<file path="src/rtl/multiplier_pkg.sv">
// Types and constants shared by the multiplier/reduction controllers.
package multiplier_pkg;

    typedef enum logic [1:0] {
        IDLE  = 2'd0,
        ISSUE = 2'd1,
        WAIT  = 2'd2,
        RESP  = 2'd3
    } arb_state_e;

    localparam int unsigned DILITHIUM_Q = 32'd8380417;
    localparam int          REQ_MAX     = 8;

endpackage

</file>
<file path="src/rtl/params_pkg.sv">
// Shared datapath parameters for the reduction clients and the reduction unit.
package params_pkg;

    localparam int DATA_LENGTH = 32;

endpackage

</file>
<file path="src/rtl/reduction_arb_select.sv">
// Combinational winner picker: one-hot grant plus binary index of the winner.
// REDUCTION_ARB_RR_EN selects round-robin search from ptr; otherwise lowest index wins.
module reduction_arb_select #(
    parameter  int NUM_REQ = 2,
    localparam int IDX_W   = $clog2(NUM_REQ)
) (
    input  logic [NUM_REQ-1:0] req,
`ifdef REDUCTION_ARB_RR_EN
    input  logic [IDX_W-1:0]   ptr,
`endif
    output logic [NUM_REQ-1:0] grant,
    output logic [IDX_W-1:0]   idx
);

`ifdef REDUCTION_ARB_RR_EN
    logic found;
    int   cand;

    // Walk the requesters starting at ptr, wrapping once around.
    always_comb begin
        grant = '0;
        idx   = '0;
        found = 1'b0;
        cand  = 0;
        for (int k = 0; k < NUM_REQ; k++) begin
            cand = int'(ptr) + k;
            if (cand >= NUM_REQ) begin
                cand = cand - NUM_REQ;
            end
            if (!found && req[cand]) begin
                found       = 1'b1;
                grant[cand] = 1'b1;
                idx         = IDX_W'(cand);
            end
        end
    end
`else
    always_comb begin
        grant = '0;
        idx   = '0;
        for (int k = NUM_REQ - 1; k >= 0; k--) begin
            if (req[k]) begin
                grant    = '0;
                grant[k] = 1'b1;
                idx      = IDX_W'(k);
            end
        end
    end
`endif

endmodule

</file>
<file path="src/rtl/reduction_arbiter.sv">
// Shares one modular reduction unit between NUM_REQ requesters, one transaction at a time.
// Define REDUCTION_ARB_RR_EN for round-robin arbitration (default: fixed priority, index 0 first).
module reduction_arbiter
    import params_pkg::*;
    import multiplier_pkg::*;
#(
    parameter int          NUM_REQ = 2,
    parameter int unsigned MOD     = DILITHIUM_Q
) (
    input  logic                           clk_i,
    input  logic                           rst_ni,
    input  logic [NUM_REQ-1:0]             req_valid_i,
    input  logic [NUM_REQ*DATA_LENGTH-1:0] req_x_i,
    output logic [NUM_REQ-1:0]             req_ready_o,
    output logic [NUM_REQ-1:0]             resp_valid_o,
    input  logic [NUM_REQ-1:0]             resp_ready_i,
    output logic [DATA_LENGTH-1:0]         resp_result_o,
    output logic                           busy_o,
    output logic                           red_start_o,
    output logic [DATA_LENGTH-1:0]         red_x_o,
    output logic [DATA_LENGTH-1:0]         red_m_o,
    input  logic [DATA_LENGTH-1:0]         red_result_i,
    input  logic                           red_valid_i
);

    localparam int IDX_W = $clog2(NUM_REQ);

    arb_state_e             state, next_state;
    logic [NUM_REQ-1:0]     sel_grant;
    logic [IDX_W-1:0]       sel_idx;
    logic [NUM_REQ-1:0]     grant_oh;
    logic [IDX_W-1:0]       grant_idx;
    logic [DATA_LENGTH-1:0] sel_x;
    logic                   accept;
    logic                   capture;
    logic                   handshake;

`ifdef REDUCTION_ARB_RR_EN
    logic [IDX_W-1:0] ptr;
`endif

    reduction_arb_select #(
        .NUM_REQ(NUM_REQ)
    ) u_select (
        .req  (req_valid_i),
`ifdef REDUCTION_ARB_RR_EN
        .ptr  (ptr),
`endif
        .grant(sel_grant),
        .idx  (sel_idx)
    );

    assign sel_x   = req_x_i[int'(sel_idx)*DATA_LENGTH +: DATA_LENGTH];
    assign red_m_o = DATA_LENGTH'(MOD);

    always_comb begin
        next_state  = state;
        req_ready_o = '0;
        accept      = 1'b0;
        capture     = 1'b0;
        handshake   = 1'b0;
        case (state)
            IDLE: begin
                if (|req_valid_i) begin
                    accept     = 1'b1;
                    next_state = ISSUE;
                    // Keep the accept strobe quiet while reset is held.
                    if (rst_ni) begin
                        req_ready_o = sel_grant;
                    end
                end
            end
            ISSUE: next_state = WAIT;
            WAIT: begin
                if (red_valid_i) begin
                    capture    = 1'b1;
                    next_state = RESP;
                end
            end
            RESP: begin
                if (resp_ready_i[grant_idx]) begin
                    handshake  = 1'b1;
                    next_state = IDLE;
                end
            end
            default: next_state = IDLE;
        endcase
    end

    always_ff @(posedge clk_i or negedge rst_ni) begin
        if (!rst_ni) begin
            state <= IDLE;
        end else begin
            state <= next_state;
        end
    end

    // Registered outputs and transaction context.
    always_ff @(posedge clk_i or negedge rst_ni) begin
        if (!rst_ni) begin
            grant_oh      <= '0;
            grant_idx     <= '0;
            red_x_o       <= '0;
            red_start_o   <= 1'b0;
            resp_valid_o  <= '0;
            resp_result_o <= '0;
            busy_o        <= 1'b0;
        end else begin
            red_start_o <= accept;
            busy_o      <= (next_state != IDLE);
            if (accept) begin
                grant_oh  <= sel_grant;
                grant_idx <= sel_idx;
                red_x_o   <= sel_x;
            end
            if (capture) begin
                resp_result_o <= red_result_i;
                resp_valid_o  <= grant_oh;
            end else if (handshake) begin
                resp_valid_o  <= '0;
            end
        end
    end

`ifdef REDUCTION_ARB_RR_EN
    // Next search starts just after the requester that completed last.
    always_ff @(posedge clk_i or negedge rst_ni) begin
        if (!rst_ni) begin
            ptr <= '0;
        end else if (handshake) begin
            ptr <= (grant_idx == IDX_W'(NUM_REQ - 1)) ? '0 : grant_idx + 1'b1;
        end
    end
`endif

endmodule

</file>
<file path="config.mk">
export PLATFORM = asap7
export DESIGN_NAME = reduction_arbiter
export DESIGN_NICKNAME = d
export VERILOG_FILES = /design/src/rtl/multiplier_pkg.sv /design/src/rtl/params_pkg.sv /design/src/rtl/reduction_arb_select.sv /design/src/rtl/reduction_arbiter.sv
export SDC_FILE = /design/constraint.sdc
export NUM_CORES = 1
export LEC_CHECK = 0
export BUFFER_PORTS_ARGS = -buffer_cell BUFx2_ASAP7_75t_R
export CAP_MARGIN = 20
export CORE_MARGIN = 1.2
export CORE_UTILIZATION = 40
export CORNER = TC
export CTS_CLUSTER_DIAMETER = 30
export DETAILED_ROUTE_END_ITERATION = 16
export PLACE_DENSITY = 0.8
export SLEW_MARGIN = 20
export SYNTH_ARGS = -nofsm -noshare
export SYNTH_HDL_FRONTEND = slang
export SYNTH_SLANG_ARGS = --single-unit
</file>
<file path="constraint.sdc">
# times in ps, capacitances in fF
create_clock -name clk_i -period 260 [get_ports clk_i]
set_input_delay 39 -clock clk_i [delete_from_list [all_inputs] [get_ports clk_i]]
set_output_delay 39 -clock clk_i [all_outputs]
set_load 1 [all_outputs]
</file>
<file path="asap7_excerpts/config.mk">
# From asap7/config.mk (excerpt)
# A value set with ?= is a default, which the design's own settings replace.
export DONT_USE_CELLS          = *x1p*_ASAP7* *xp*_ASAP7*
export DONT_USE_CELLS          += SDF* ICG*
export IO_PLACER_H             ?= M4
export IO_PLACER_V             ?= M5
export PLACE_DENSITY ?= 0.60
export MIN_ROUTING_LAYER       ?= M2
export MIN_CLK_ROUTING_LAYER   ?= M4
export MAX_ROUTING_LAYER       ?= M7
</file>
<file path="asap7_excerpts/tech.lef">
# From asap7/lef/asap7_tech_1x_201209.lef (excerpt)
LAYER M1
  TYPE ROUTING ;
  DIRECTION VERTICAL ;
  PITCH 0.036 ;
  WIDTH 0.018 ;
END M1
LAYER M2
  TYPE ROUTING ;
  DIRECTION HORIZONTAL ;
  WIDTH 0.018 ;
  PITCH 0.045 0.036 ;
END M2
LAYER M3
  TYPE ROUTING ;
  DIRECTION VERTICAL ;
  PITCH 0.036 ;
  WIDTH 0.018 ;
END M3
LAYER M4
  TYPE ROUTING ;
  DIRECTION HORIZONTAL ;
  PITCH 0.048 ;
  WIDTH 0.024 ;
END M4
LAYER M5
  TYPE ROUTING ;
  DIRECTION VERTICAL ;
  PITCH 0.048 ;
  WIDTH 0.024 ;
END M5
LAYER M6
  TYPE ROUTING ;
  DIRECTION HORIZONTAL ;
  PITCH 0.064 ;
  WIDTH 0.032 ;
END M6
LAYER M7
  TYPE ROUTING ;
  DIRECTION VERTICAL ;
  PITCH 0.064 ;
  WIDTH 0.032 ;
  TYPE ROUTING ;
  DIRECTION VERTICAL ;
END M7
# From asap7/lef/asap7sc7p5t_28_R_1x_220121a.lef (excerpt)
SITE asap7sc7p5t
  CLASS CORE ;
  SIZE 0.054 BY 0.270 ;
END asap7sc7p5t
</file>
<file path="asap7_excerpts/setRC.tcl">
# From asap7/setRC.tcl (excerpt)
# Resistance in kohm and capacitance in fF, per um of wire. Final timing uses extracted values instead.
set_layer_rc -layer M2 -resistance 4.62311E-02 -capacitance 1.84542E-01
set_layer_rc -layer M3 -resistance 3.63251E-02 -capacitance 1.53955E-01
set_layer_rc -layer M4 -resistance 2.03083E-02 -capacitance 1.89434E-01
set_layer_rc -layer M5 -resistance 1.93005E-02 -capacitance 1.71593E-01
set_layer_rc -layer M6 -resistance 1.18619E-02 -capacitance 1.76146E-01
set_layer_rc -layer M7 -resistance 1.25311E-02 -capacitance 1.47030E-01
set_wire_rc -signal -resistance 3.23151E-02 -capacitance 1.73323E-01
set_wire_rc -clock -resistance 5.13971E-02 -capacitance 1.44549E-01
</file>
<file path="asap7_excerpts/cells.lib">
/* An excerpt, not the whole library; the values are those that the flow read. Cells: for some kinds
   of gate, the type with the most instances after synthesis of the first run. Some cells of the
   worst setup path after layout of the first run are included. Delay tables are given for some arcs
   of that path, cut to the rows and columns near its slews and loads. Where several tables fit an
   arc's edges, the slowest sets its delay; tables that set no delay on this path are left out. All
   files have the units and conditions of the first. Everything else is left out. */
/* asap7/lib/NLDM/asap7sc7p5t_AO_RVT_TT_nldm_211120.lib.gz */
library (asap7sc7p5t_AO_RVT_TT_nldm_211120) {
  delay_model : table_lookup;
  capacitive_load_unit (1,ff);
  leakage_power_unit : "1pW";
  time_unit : "1ps";
  voltage_unit : "1V";
  nom_temperature : 25;
  nom_voltage : 0.7;
  operating_conditions (PVT_0P7V_25C) {
    process : 1;
    temperature : 25;
    voltage : 0.7;
  }
  lu_table_template (delay_template_7x7_x1) {
    variable_1 : input_net_transition;
    variable_2 : total_output_net_capacitance;
  }
  cell (AO21x1_ASAP7_75t_R) {
    area : 0.08748;
    leakage_power () {
      value : 121.333;
    }
    pin (Y) {
      direction : output;
      function : "(A1 * A2) + (B)";
      timing () {
        related_pin : "B";
        timing_sense : positive_unate;
        timing_type : combinational;
        when : "(!A1 * A2)";
        cell_fall (delay_template_7x7_x1) {
          index_1 ("20, 40, 80");
          index_2 ("0.72, 1.44");
          values ( \
            "24.6174, 27.6486", \
            "28.9417, 32.0751", \
            "35.149, 38.4277" \
          );
        }
      }
    }
    pin (A1) {
      direction : input;
      capacitance : 0.556025;
    }
    pin (A2) {
      direction : input;
      capacitance : 0.57002;
    }
    pin (B) {
      direction : input;
      capacitance : 0.570737;
    }
  }
}
/* asap7/lib/NLDM/asap7sc7p5t_INVBUF_RVT_TT_nldm_220122.lib.gz */
library (asap7sc7p5t_INVBUF_RVT_TT_nldm_211120) {
  lu_table_template (delay_template_7x7_x1) {
    variable_1 : input_net_transition;
    variable_2 : total_output_net_capacitance;
  }
  cell (BUFx24_ASAP7_75t_R) {
    area : 0.4374;
    pin (Y) {
      direction : output;
      function : "A";
      timing () {
        related_pin : "A";
        timing_sense : positive_unate;
        timing_type : combinational;
        cell_rise (delay_template_7x7_x1) {
          index_1 ("10, 20, 40, 80");
          index_2 ("23.04, 46.08, 92.16");
          values ( \
            "27.2886, 32.9419, 43.0605", \
            "30.7512, 36.404, 46.5352", \
            "37.2631, 42.9303, 53.0591", \
            "46.7729, 52.5725, 62.8404" \
          );
        }
      }
    }
    pin (A) {
      direction : input;
      capacitance : 2.35026;
    }
  }
  cell (BUFx2_ASAP7_75t_R) {
    area : 0.0729;
    leakage_power () {
      value : 136.426;
    }
    pin (Y) {
      direction : output;
      function : "A";
    }
    pin (A) {
      direction : input;
      capacitance : 0.534279;
    }
  }
  cell (BUFx3_ASAP7_75t_R) {
    area : 0.08748;
    pin (Y) {
      direction : output;
      function : "A";
      timing () {
        related_pin : "A";
        timing_sense : positive_unate;
        timing_type : combinational;
        cell_fall (delay_template_7x7_x1) {
          index_1 ("20, 40, 80");
          index_2 ("1.44, 2.88, 5.76");
          values ( \
            "22.0225, 24.2364, 27.9728", \
            "28.2286, 30.5576, 34.4179", \
            "36.802, 39.3076, 43.3931" \
          );
        }
      }
    }
    pin (A) {
      direction : input;
      capacitance : 0.62959;
    }
  }
  cell (INVx1_ASAP7_75t_R) {
    area : 0.04374;
    leakage_power () {
      value : 51.1588;
    }
    pin (Y) {
      direction : output;
      function : "!A";
    }
    pin (A) {
      direction : input;
      capacitance : 0.619928;
    }
  }
  cell (INVx2_ASAP7_75t_R) {
    area : 0.05832;
    pin (Y) {
      direction : output;
      function : "!A";
      timing () {
        related_pin : "A";
        timing_sense : negative_unate;
        timing_type : combinational;
        cell_rise (delay_template_7x7_x1) {
          index_1 ("5, 10, 20");
          index_2 ("1.44, 2.88, 5.76");
          values ( \
            "6.49347, 9.41474, 15.2047", \
            "8.27935, 11.1874, 16.9408", \
            "11.0707, 14.8192, 20.7805" \
          );
        }
      }
    }
    pin (A) {
      direction : input;
      capacitance : 1.19281;
    }
  }
}
/* asap7/lib/NLDM/asap7sc7p5t_SEQ_RVT_TT_nldm_220123.lib */
library (asap7sc7p5t_SEQ_RVT_TT_nldm_220123) {
  lu_table_template (delay_template_7x7) {
    variable_1 : input_net_transition;
    variable_2 : total_output_net_capacitance;
  }
  cell (DFFASRHQNx1_ASAP7_75t_R) {
    area : 0.37908;
    leakage_power () {
      value : 288.555;
    }
    pin (QN) {
      direction : output;
      function : "IQN";
      timing () {
        related_pin : "CLK";
        timing_sense : non_unate;
        timing_type : rising_edge;
        cell_fall (delay_template_7x7) {
          index_1 ("20, 40");
          index_2 ("1.44, 2.88");
          values ( \
            "63.2169, 72.3062", \
            "68.8819, 77.9739" \
          );
        }
      }
    }
    pin (CLK) {
      direction : input;
      capacitance : 0.462899;
    }
    pin (D) {
      direction : input;
      capacitance : 0.561679;
    }
    pin (RESETN) {
      direction : input;
      capacitance : 0.73979;
    }
    pin (SETN) {
      direction : input;
      capacitance : 1.07945;
    }
    ff (IQN,IQNN) {
      clear : "!SETN";
      clocked_on : "CLK";
      next_state : "!D";
      preset : "!RESETN";
    }
  }
}
/* asap7/lib/NLDM/asap7sc7p5t_SIMPLE_RVT_TT_nldm_211120.lib.gz */
library (asap7sc7p5t_SIMPLE_RVT_TT_nldm_211120) {
  lu_table_template (delay_template_7x7_x1) {
    variable_1 : input_net_transition;
    variable_2 : total_output_net_capacitance;
  }
  cell (AND3x1_ASAP7_75t_R) {
    area : 0.08748;
    pin (Y) {
      direction : output;
      function : "(A * B * C)";
      timing () {
        related_pin : "A";
        timing_sense : positive_unate;
        timing_type : combinational;
        cell_rise (delay_template_7x7_x1) {
          index_1 ("10, 20, 40");
          index_2 ("1.44, 2.88");
          values ( \
            "27.0287, 33.423", \
            "29.7847, 36.242", \
            "34.7693, 41.3084" \
          );
        }
      }
    }
    pin (A) {
      direction : input;
      capacitance : 0.589755;
    }
    pin (B) {
      direction : input;
      capacitance : 0.553015;
    }
    pin (C) {
      direction : input;
      capacitance : 0.55229;
    }
  }
  cell (NOR2x1_ASAP7_75t_R) {
    area : 0.08748;
    pin (Y) {
      direction : output;
      function : "(!A * !B)";
      timing () {
        related_pin : "B";
        timing_sense : negative_unate;
        timing_type : combinational;
        cell_fall (delay_template_7x7_x1) {
          index_1 ("80, 160, 320");
          index_2 ("0.72, 1.44");
          values ( \
            "20.1884, 25.9605", \
            "26.9752, 34.8514", \
            "36.3657, 47.0843" \
          );
        }
      }
    }
    pin (A) {
      direction : input;
      capacitance : 1.00136;
    }
    pin (B) {
      direction : input;
      capacitance : 1.01718;
    }
  }
}
</file>
# Yosys cells after proc, flatten, opt, wreduce, memory -nomap -nowiden
# Index checks and enable logic that the tools add are counted.
# word_totals
wordCells	38
out_inout_bits	102
in_bits	103
regBits	73
# classes
n_shift	1
magnitude_cmp	1
n_reduce_logical	4
mux	21
eq_ne	3
# op_table
cell	n
64-bit by 7-bit variable part select with 32-bit output	1
2-bit two-way mux	10
1-bit two-way mux	10
2-bit one-hot mux with 4 select lines	1
2-bit == test, second input constant	2
2-bit nonzero test	2
2-bit by 1-bit == test with 1-bit output, second input constant	1
2-bit zero test	1
1-bit by 2-bit less-than comparator with 1-bit output, second input constant	1
2-bit OR reduction	1

# Depth between registers and ports, before layout
# Gate-level depths: netlist of the first run.
# logic_depth
word_depth	6
ltp_mapped	6

# By module
# A second synthesis of the first run with hierarchy kept.
# hier_totals
cells_unflattened	422
hier_area_um2	55.346
# by_module_without_submodules
module	area_per_inst_um2	n_inst	seq_area_each_um2	cells_per_inst
reduction_arbiter	54.996	1	27.673	418
reduction_arb_select	0.350	1	0.000	4

# Worst setup path after synthesis of the first run
# Ideal clock, no wire load.
# synth_path
path_type	register -> register
from	register state[1]
to	register resp_valid_o[1]
arrival_time_ps	201.8
stages_incl_launch_ff	7
setup_ps	18.9
slack_ps	39.3
required_time_ps	241.1
path_cell_list	DFFASRHQNx1 > INVx2 > AND3x1 > BUFx6f > BUFx12f > BUFx6f > AO22x2
# synth_via
elab_chain_len	3
word_cells_on_any_way	6
classes_between	2 x eq/ne; 3 x mux; 1 x reduce/logical
# synth_lines
item	line_no	rtl
start, declared	reduction_arbiter.sv:28	arb_state_e state, next_state;
start signal, assigned	reduction_arbiter.sv:94	state <= next_state;
2-bit == test	reduction_arbiter.sv:62	case (state)
1-bit two-way mux	reduction_arbiter.sv:62	
2-bit two-way mux / 2-bit nonzero test (equally long branches)	n/a	
end signal, assigned	reduction_arbiter.sv:118	resp_valid_o <= grant_oh;
end, declared	reduction_arbiter.sv:15	output logic [NUM_REQ-1:0] resp_valid_o,
# Parallel ways exist; a longest one is shown, timed or not.
# A chain may end at the register's enable or synchronous reset.

# Final worst setup path of the first run
# layout_path
from	register state[1]
to	register resp_result_o[3]
# layout_via
elab_chain_len	2
# layout_lines
item	line_no	rtl
2-bit == test	reduction_arbiter.sv:62	
1-bit two-way mux	reduction_arbiter.sv:62	
end signal, assigned	reduction_arbiter.sv:117	resp_result_o <= red_result_i;
end, declared	reduction_arbiter.sv:17	output logic [DATA_LENGTH-1:0] resp_result_o,
# Every way passes these cells.

# The excerpt's cells in the synthesized netlist of the first run
# synth_cell_usage
lib_cell	n	total_area_um2
DFFASRHQNx1	72	27.294
INVx1	72	3.149
AO21x1	57	4.986
BUFx2	44	3.208
AND3x1	35	3.062
NOR2x1	34	2.974
BUFx3	4	0.350
INVx2	3	0.175
other types (16)	98	10.221
total	419	55.419

# Cell delays on the worst setup path of the routed design of the first run
# With extracted wires. A load is pins plus wire; the timer also models wire resistance, so a delay can differ from the table's value at that load.
# layout_launch
path_type	register -> register
launch_clock_arrival_ps	61.6
# layout_arcs
lib_cell	pins	edge_in_out	input_wire_delay_ps	input_slew_ps	fanout	load_fF	cell_delay_ps	t_out_ps
DFFASRHQNx1	CLK to QN	rise to fall	0.0	22.8	2	1.96	67.2	128.9
BUFx3	A to Y	fall to fall	0.1	32.2	5	4.30	29.8	158.7
INVx2	A to Y	fall to rise	0.3	15.5	2	1.37	9.6	168.7
AND3x1	A to Y	rise to rise	0.1	10.3	1	2.41	31.3	200.1
BUFx24	A to Y	rise to rise	0.2	27.5	69	62.16	34.7	235.0
NOR2x1	B to Y	rise to fall	26.2	89.2	1	0.90	22.4	283.6
AO21x1	B to Y	fall to fall	0.1	23.9	1	0.76	25.6	309.3
# layout_path_end
arrival_time_ps	309.4
required_time_ps	316.5
slack_ps	7.1

==> metrics, run 1 <==
largest net degree at the start of global routing=70; Fill cells=677; First-pass DRT Iterations=4; ys async rst share=100.0%; vias per cell=5.733; first-pass GRT wire length=2058 um; share of cells above drive strength 1=40.23%; CP arrival=309 ps; Finished Cell Area=75.25 sq um; share of the synthesized area in the top cell type=49.25%; post-synth top area cell=DFFASRHQNx1; total routed wirelength=1340 um; CP top delay family=buffers and inverters; achievable frequency=3954 MHz; die area=200.8 sq um; Tcrit/Tclk final=97.26%; synth warn=1; Commonest cells post-synth=72 x DFFASRHQNx1, 72 x INVx1, 57 x AO21x1; mapped cell area=55.42 sq um; dpl hpwl=1027 um; Final Power=1.685 mW; CP cell instances=BUFx3 > INVx2 > AND3x1 > BUFx24 > NOR2x1 > AO21x1; P_leak=49.33 nW; Crit. path cell count=6; ys flop type=DFFASRHQNx1; placed cell areas=70.90 sq um; Setup TNS=0 ps; Logic pwr share=46.6%; Die Wd=14.17 um; post-synthesis cell type count=24; worst r2r path cells=6; Sequential Area=27.29 sq um; Psw=0.5830 mW; I/O Pins=205; RSZ-0062 raised after global routing=false; pre-CTS setup slack=32.14 ps; clk_skew=3.495 ps; worst path required time=317 ps; CTS Buffer Depth=2; Seq/Total Area, Yosys=49.25%; Largest stage delay, worst path=67 ps; CP Launch Type=flip-flop; Core Footprint=136.0 sq um; Die Ht=14.17 um; Hold Slack=9.373 ps; CTS tree=built; Hold Crit Start=req_valid_i[0]; Synth Register Bits=72; cells resized by post-CTS repair=0; DR WL/cell=1.714 um; PwrDens=22390 nW/um^2; Clock Pin Slew Worst Setup and Hold Paths=23 ps; detailed-route via count=4483; Buf/Inv on CP=3; relative slew slack=68.50%; CP Capture Type=flip-flop; largest cells by area after synthesis=DFFASRHQNx1 49%, AO21x1 9.0%, OA21x2 5.9%; Routed Antenna Nets=0; CP max-delay cell=DFFASRHQNx1; status=finished, final reports clean; WL M3=546 um; drt drc=0; dpl cells=730; area of the multi-input gates=19.52 sq um; M2 Wirelength=465 um; Iteration-0 DRC Markers=193; sw frac=34.60%; RR Startpoint=state[1]; GRT Util Overall=8.019%; Hold Path Class=input pin to flip-flop; critical path class=flip-flop to flip-flop; num rows=43; clock group share of total power=12.8%; H-tree depth=3; # diodes=0; area grow syn2layout=35.78%; Seq pwr share=40.6%; Final Max Slew Viols=0; setup violators final=0; Mean Syn Cell Area=0.1323 sq um; # nets final=794; worst reg2reg setup slack=7 ps; vias in the first global route=4355; worst slew pin tran=100.8 ps; Starting Density=40.74%; CTS root buf=BUFx4; VDD IR max=6.697 mV; final core occ=55.31%; Hold Vio Cnt, Final=0; r2r endpoint=resp_result_o[3]; crit path to=resp_result_o[3]; Clock Latency Late Sink=62 ps; remaining global-route overflow=0; min cycle time layout=252.9 ps; M4 WL=247 um; number of I/O port buffers=172; routability cong.=0.5796; Setup crit start=state[1]; Synth Instances=419; Max Cap Viol=0; internal power=1.102 mW; cts bufs inserted=9; clk sink count=72; worst setup margin=7.115 ps; fin cells=782; worst-path fanout max=69
-- worst reg2reg max path: cells and delay by family, from the launching register on --
family / cells / stage delay, ps
and+or+nand+nor: 2 / 80
buffers and inverters: 3 / 75
DFF: 1 / 67
AOI/OAI and AO/OA: 1 / 26
-- sequential cells by signal, indices dropped and copies added (netlist names) --
signal	count
resp_valid_o	2
red_start_o	1
busy_o	1
grant_oh	2
resp_result_o	32
state	2
red_x_o	32
-- layout make-up --
type | instances | area share (%)
Clock buffer | 12 | 1.821
Sequential cell | 72 | 36.27
Tap cell | 86 | 3.333
Multi-Input combinational cell | 213 | 25.94
Clock inverter | 4 | 0.4263
Timing Repair Buffer | 216 | 21.74
Inverter | 75 | 4.418
Tie cell | 104 | 6.045
-- cells by family after synthesis --
group / count (synthesis) / share of synthesized area, %
other: 2 / 0.1579
and+or+nand+nor: 110 / 17.50
DFF: 72 / 49.25
AOI/OAI and AO/OA: 103 / 17.73
buffers and inverters: 132 / 15.36
-- power by group through the flow --
stage          Combinational, mW  Clock (mW)  Sequential, mW
6_report                   0.786       0.215           0.684
2_1_floorplan              0.559           0           0.681
4_1_cts                    0.788       0.220           0.684
3_3_place_gp               0.754           0           0.695
5_1_grt                    0.831       0.231           0.694
3_5_place_dp               0.766           0           0.696
-- worst min path at each step --
stage	endpoint	slack (ps)	cells past startpoint
6_report	grant_oh[0]	9	2
4_1_cts	grant_oh[0]	7	2
3_5_place_dp	red_start_o	50	1
5_1_grt	grant_oh[0]	5	2
2_1_floorplan	busy_o	18	0
3_3_place_gp	red_start_o	50	1
-- layout by cell type (no fill, tap or decap) --
cell type      n
INVx4          2
BUFx3          7
AO21x1        57
NAND2x1       35
AO22x2         2
INVx3          2
BUFx10         1
OR3x1          2
AND4x1         1
DFFASRHQNx1   72
TIELOx1       21
AO32x1         2
AND2x2         2
NOR2x1        34
BUFx4          9
TIEHIx1       83
INVx1         72
BUFx8          1
BUFx24         1
AND2x4         1
BUFx2        207
AND3x1        35
INVx2          3
OA21x2        32
BUFx6f         2
AOI21x1        1
AO21x2         8
OAI21x1        1
-- timing repair --
action                                  CTS  global route
hold endpoints to repair                 43             0
hold buffers                             34             0
setup buffers                             2             0
endpoints found under the setup margin    2             0
-- per-layer routing --
metal | part of all wire (%) | vias to the layer above | GRT usage (%)
M5 | 6.0 | 0 | 3.462
M7 | 0 | - | 0
M6 | 0 | 0 | 0
M2 | 35 | 2294 | 17.44
M1 | - | 1714 | -
M4 | 18 | 87 | 5.055
M3 | 41 | 388 | 13.96
(Power assumes the default switching activity.)
==> run 2: changes to the inputs <==
--- a/config.mk
+++ b/config.mk
@@ -8,11 +8,11 @@
 export BUFFER_PORTS_ARGS = -buffer_cell BUFx2_ASAP7_75t_R
 export CAP_MARGIN = 20
 export CORE_MARGIN = 1.2
-export CORE_UTILIZATION = 40
+export CORE_UTILIZATION = 49
 export CORNER = TC
 export CTS_CLUSTER_DIAMETER = 30
 export DETAILED_ROUTE_END_ITERATION = 16
-export PLACE_DENSITY = 0.8
+export PLACE_DENSITY = 0.93
 export SLEW_MARGIN = 20
 export SYNTH_ARGS = -nofsm -noshare
 export SYNTH_HDL_FRONTEND = slang
==> run 2 against run 1 <==
  * Die area is 15% lower
  * Maximum frequency is 1.3% higher
  * Core utilization is 15 points higher
  * Critical path depth is 3 lower
  * Largest power group unchanged
  * Cell area is 1.6% higher
  * Setup slack better by 3.2 ps
==> metrics, run 2 (synthesis results as in run 1) <==
CP cell instances=AND2x4 > AND4x1 > BUFx3; # diodes=0; Iteration-0 DRC Markers=118; critical path class=flip-flop to primary output; largest net degree at the start of global routing=64; CTS tree=built; fin cells=800; worst slew pin tran=190.5 ps; total routed wirelength=1408 um; Setup crit start=state[0]; Clock Latency Late Sink=64 ps; most common cell after layout, fill and taps aside=BUFx2; vias in the first global route=4401; # nets final=822; status=finished, final reports clean; dpl cells=723; Largest stage delay, worst path=71 ps; CP top delay family=flip-flops; Top Registers=red_x_o: 32 flops, resp_result_o: 32 flops; leading cell types in the layout, fill and taps excluded=238 x BUFx2, 83 x TIEHIx1, 72 x INVx1, 72 x DFFASRHQNx1, 57 x AO21x1; clk_skew=5.212 ps; min cycle time layout=249.7 ps; worst-path fanout max=4; placed cell areas=70.64 sq um; DR WL/cell=1.760 um; worst r2r path cells=6; Max Cap Viol=0; drt drc=0; Finished Cell Area=76.43 sq um; dpl hpwl=1054 um; die area=169.9 sq um; share of cells above drive strength 1=42.54%; worst path required time=221 ps; Hold Path Class=input pin to flip-flop; Die Ht=13.03 um; H-tree depth=3; GRT Util Overall=9.591%; CP arrival=211 ps; RR Startpoint=state[1]; achievable frequency=4006 MHz; VDD IR max=10.41 mV; first-pass GRT wire length=2087 um; CP max-delay cell=DFFASRHQNx1; setup violators final=0; area grow syn2layout=37.91%; CP Capture Type=primary output; Routed Antenna Nets=0; Core Footprint=108.6 sq um; pre-CTS setup slack=29.88 ps; crit path to=req_ready_o[1]; PwrDens=21720 nW/um^2; remaining global-route overflow=0; r2r endpoint=resp_result_o[12]; cts bufs inserted=9; num rows=38; worst reg2reg setup slack=19 ps; CP Launch Type=flip-flop; CTS Buffer Depth=2; Tcrit/Tclk final=96.02%; First-pass DRT Iterations=3; worst setup margin=10.35 ps; Buf/Inv on CP=1; number of I/O port buffers=172; Final Power=1.660 mW; Crit. path cell count=3; relative slew slack=40.46%; Clock Pin Slew Worst Setup and Hold Paths=37 ps; P_leak=50.37 nW; Hold Vio Cnt, Final=0; routability cong.=0.5598; clk sink count=72; I/O Pins=205; RSZ-0062 raised after global routing=true; detailed-route via count=4610; Final Max Slew Viols=0; vias per cell=5.763; Starting Density=51.03%; Die Wd=13.03 um; CTS root buf=BUFx2
[run 2: layer usage]
| layer | share of wire (%) | wire length [um] | vias to the layer above | track usage [%] |
|---|---|---|---|---|
| M5 | 6.0 | 85 | 0 | 4.078 |
| M7 | 0 | 0 | - | 0 |
| M3 | 43 | 611 | 432 | 17.41 |
| M4 | 19 | 267 | 88 | 6.094 |
| M6 | 0 | 0 | 0 | 0 |
| M2 | 31 | 443 | 2320 | 20.18 |
| M1 | - | - | 1770 | - |
[run 2: worst min path at each step]
stage,start,end,slack [ps],depth (start not counted)
after detailed placement,rst_ni,grant_oh[0],47,1
after global routing,red_result_i[29],resp_result_o[29],0.2,3
after CTS,red_result_i[8],resp_result_o[8],0.3,3
final,red_result_i[14],resp_result_o[14],7,3
after floorplan,rst_ni,busy_o,18,0
after global placement,rst_ni,state[1],47,1
[run 2: report_power, final]
| group | leakage (nW) | switching [mW] | internal (mW) |
|---|---|---|---|
| clock network | 1.32 | 0.122 | 0.0508 |
| logic | 36.1 | 0.358 | 0.443 |
| registers | 12.9 | 0.123 | 0.563 |
[run 2: timing repair]
item	in CTS	in global routing
gates resized for setup	0	1
pin swaps	0	2
hold endpoints to repair	41	21
endpoints found under the setup margin	2	1
setup buffers	2	2
hold buffers	35	22
[run 2: layout make-up]
class,count,area (sq um)
clock buffer,10,0.7290
clock inverter,6,0.5395
tap,76,2.216
multi-input combinational,213,19.52
timing repair buffer,244,18.25
sequential,72,27.29
tie,104,4.549
fill,520,32.16
inverter,75,3.324
[run 2: worst reg2reg max path, stage by stage (launching register included)]
cell and delay [ps]:
DFFASRHQNx1 71, BUFx3 30, INVx2 10, AND3x1 32, BUFx6f 37, NOR2x1 31
AO21x1 25
[run 2: per-stage QoR]
| step | setup TNS [ps] | hold WS (ps) | utilization (%) |
|---|---|---|---|
| 2_1_floorplan | 0 | 17.84 | - |
| 3_3_place_gp | 0 | 47.12 | 65.05 |
| 3_5_place_dp | 0 | 47.06 | 65.05 |
| 4_1_cts | 0 | 0.3492 | 68.73 |
| 5_1_grt | -0.6379 | 0.1588 | 70.38 |
| 6_report | 0 | 6.617 | 70.38 |
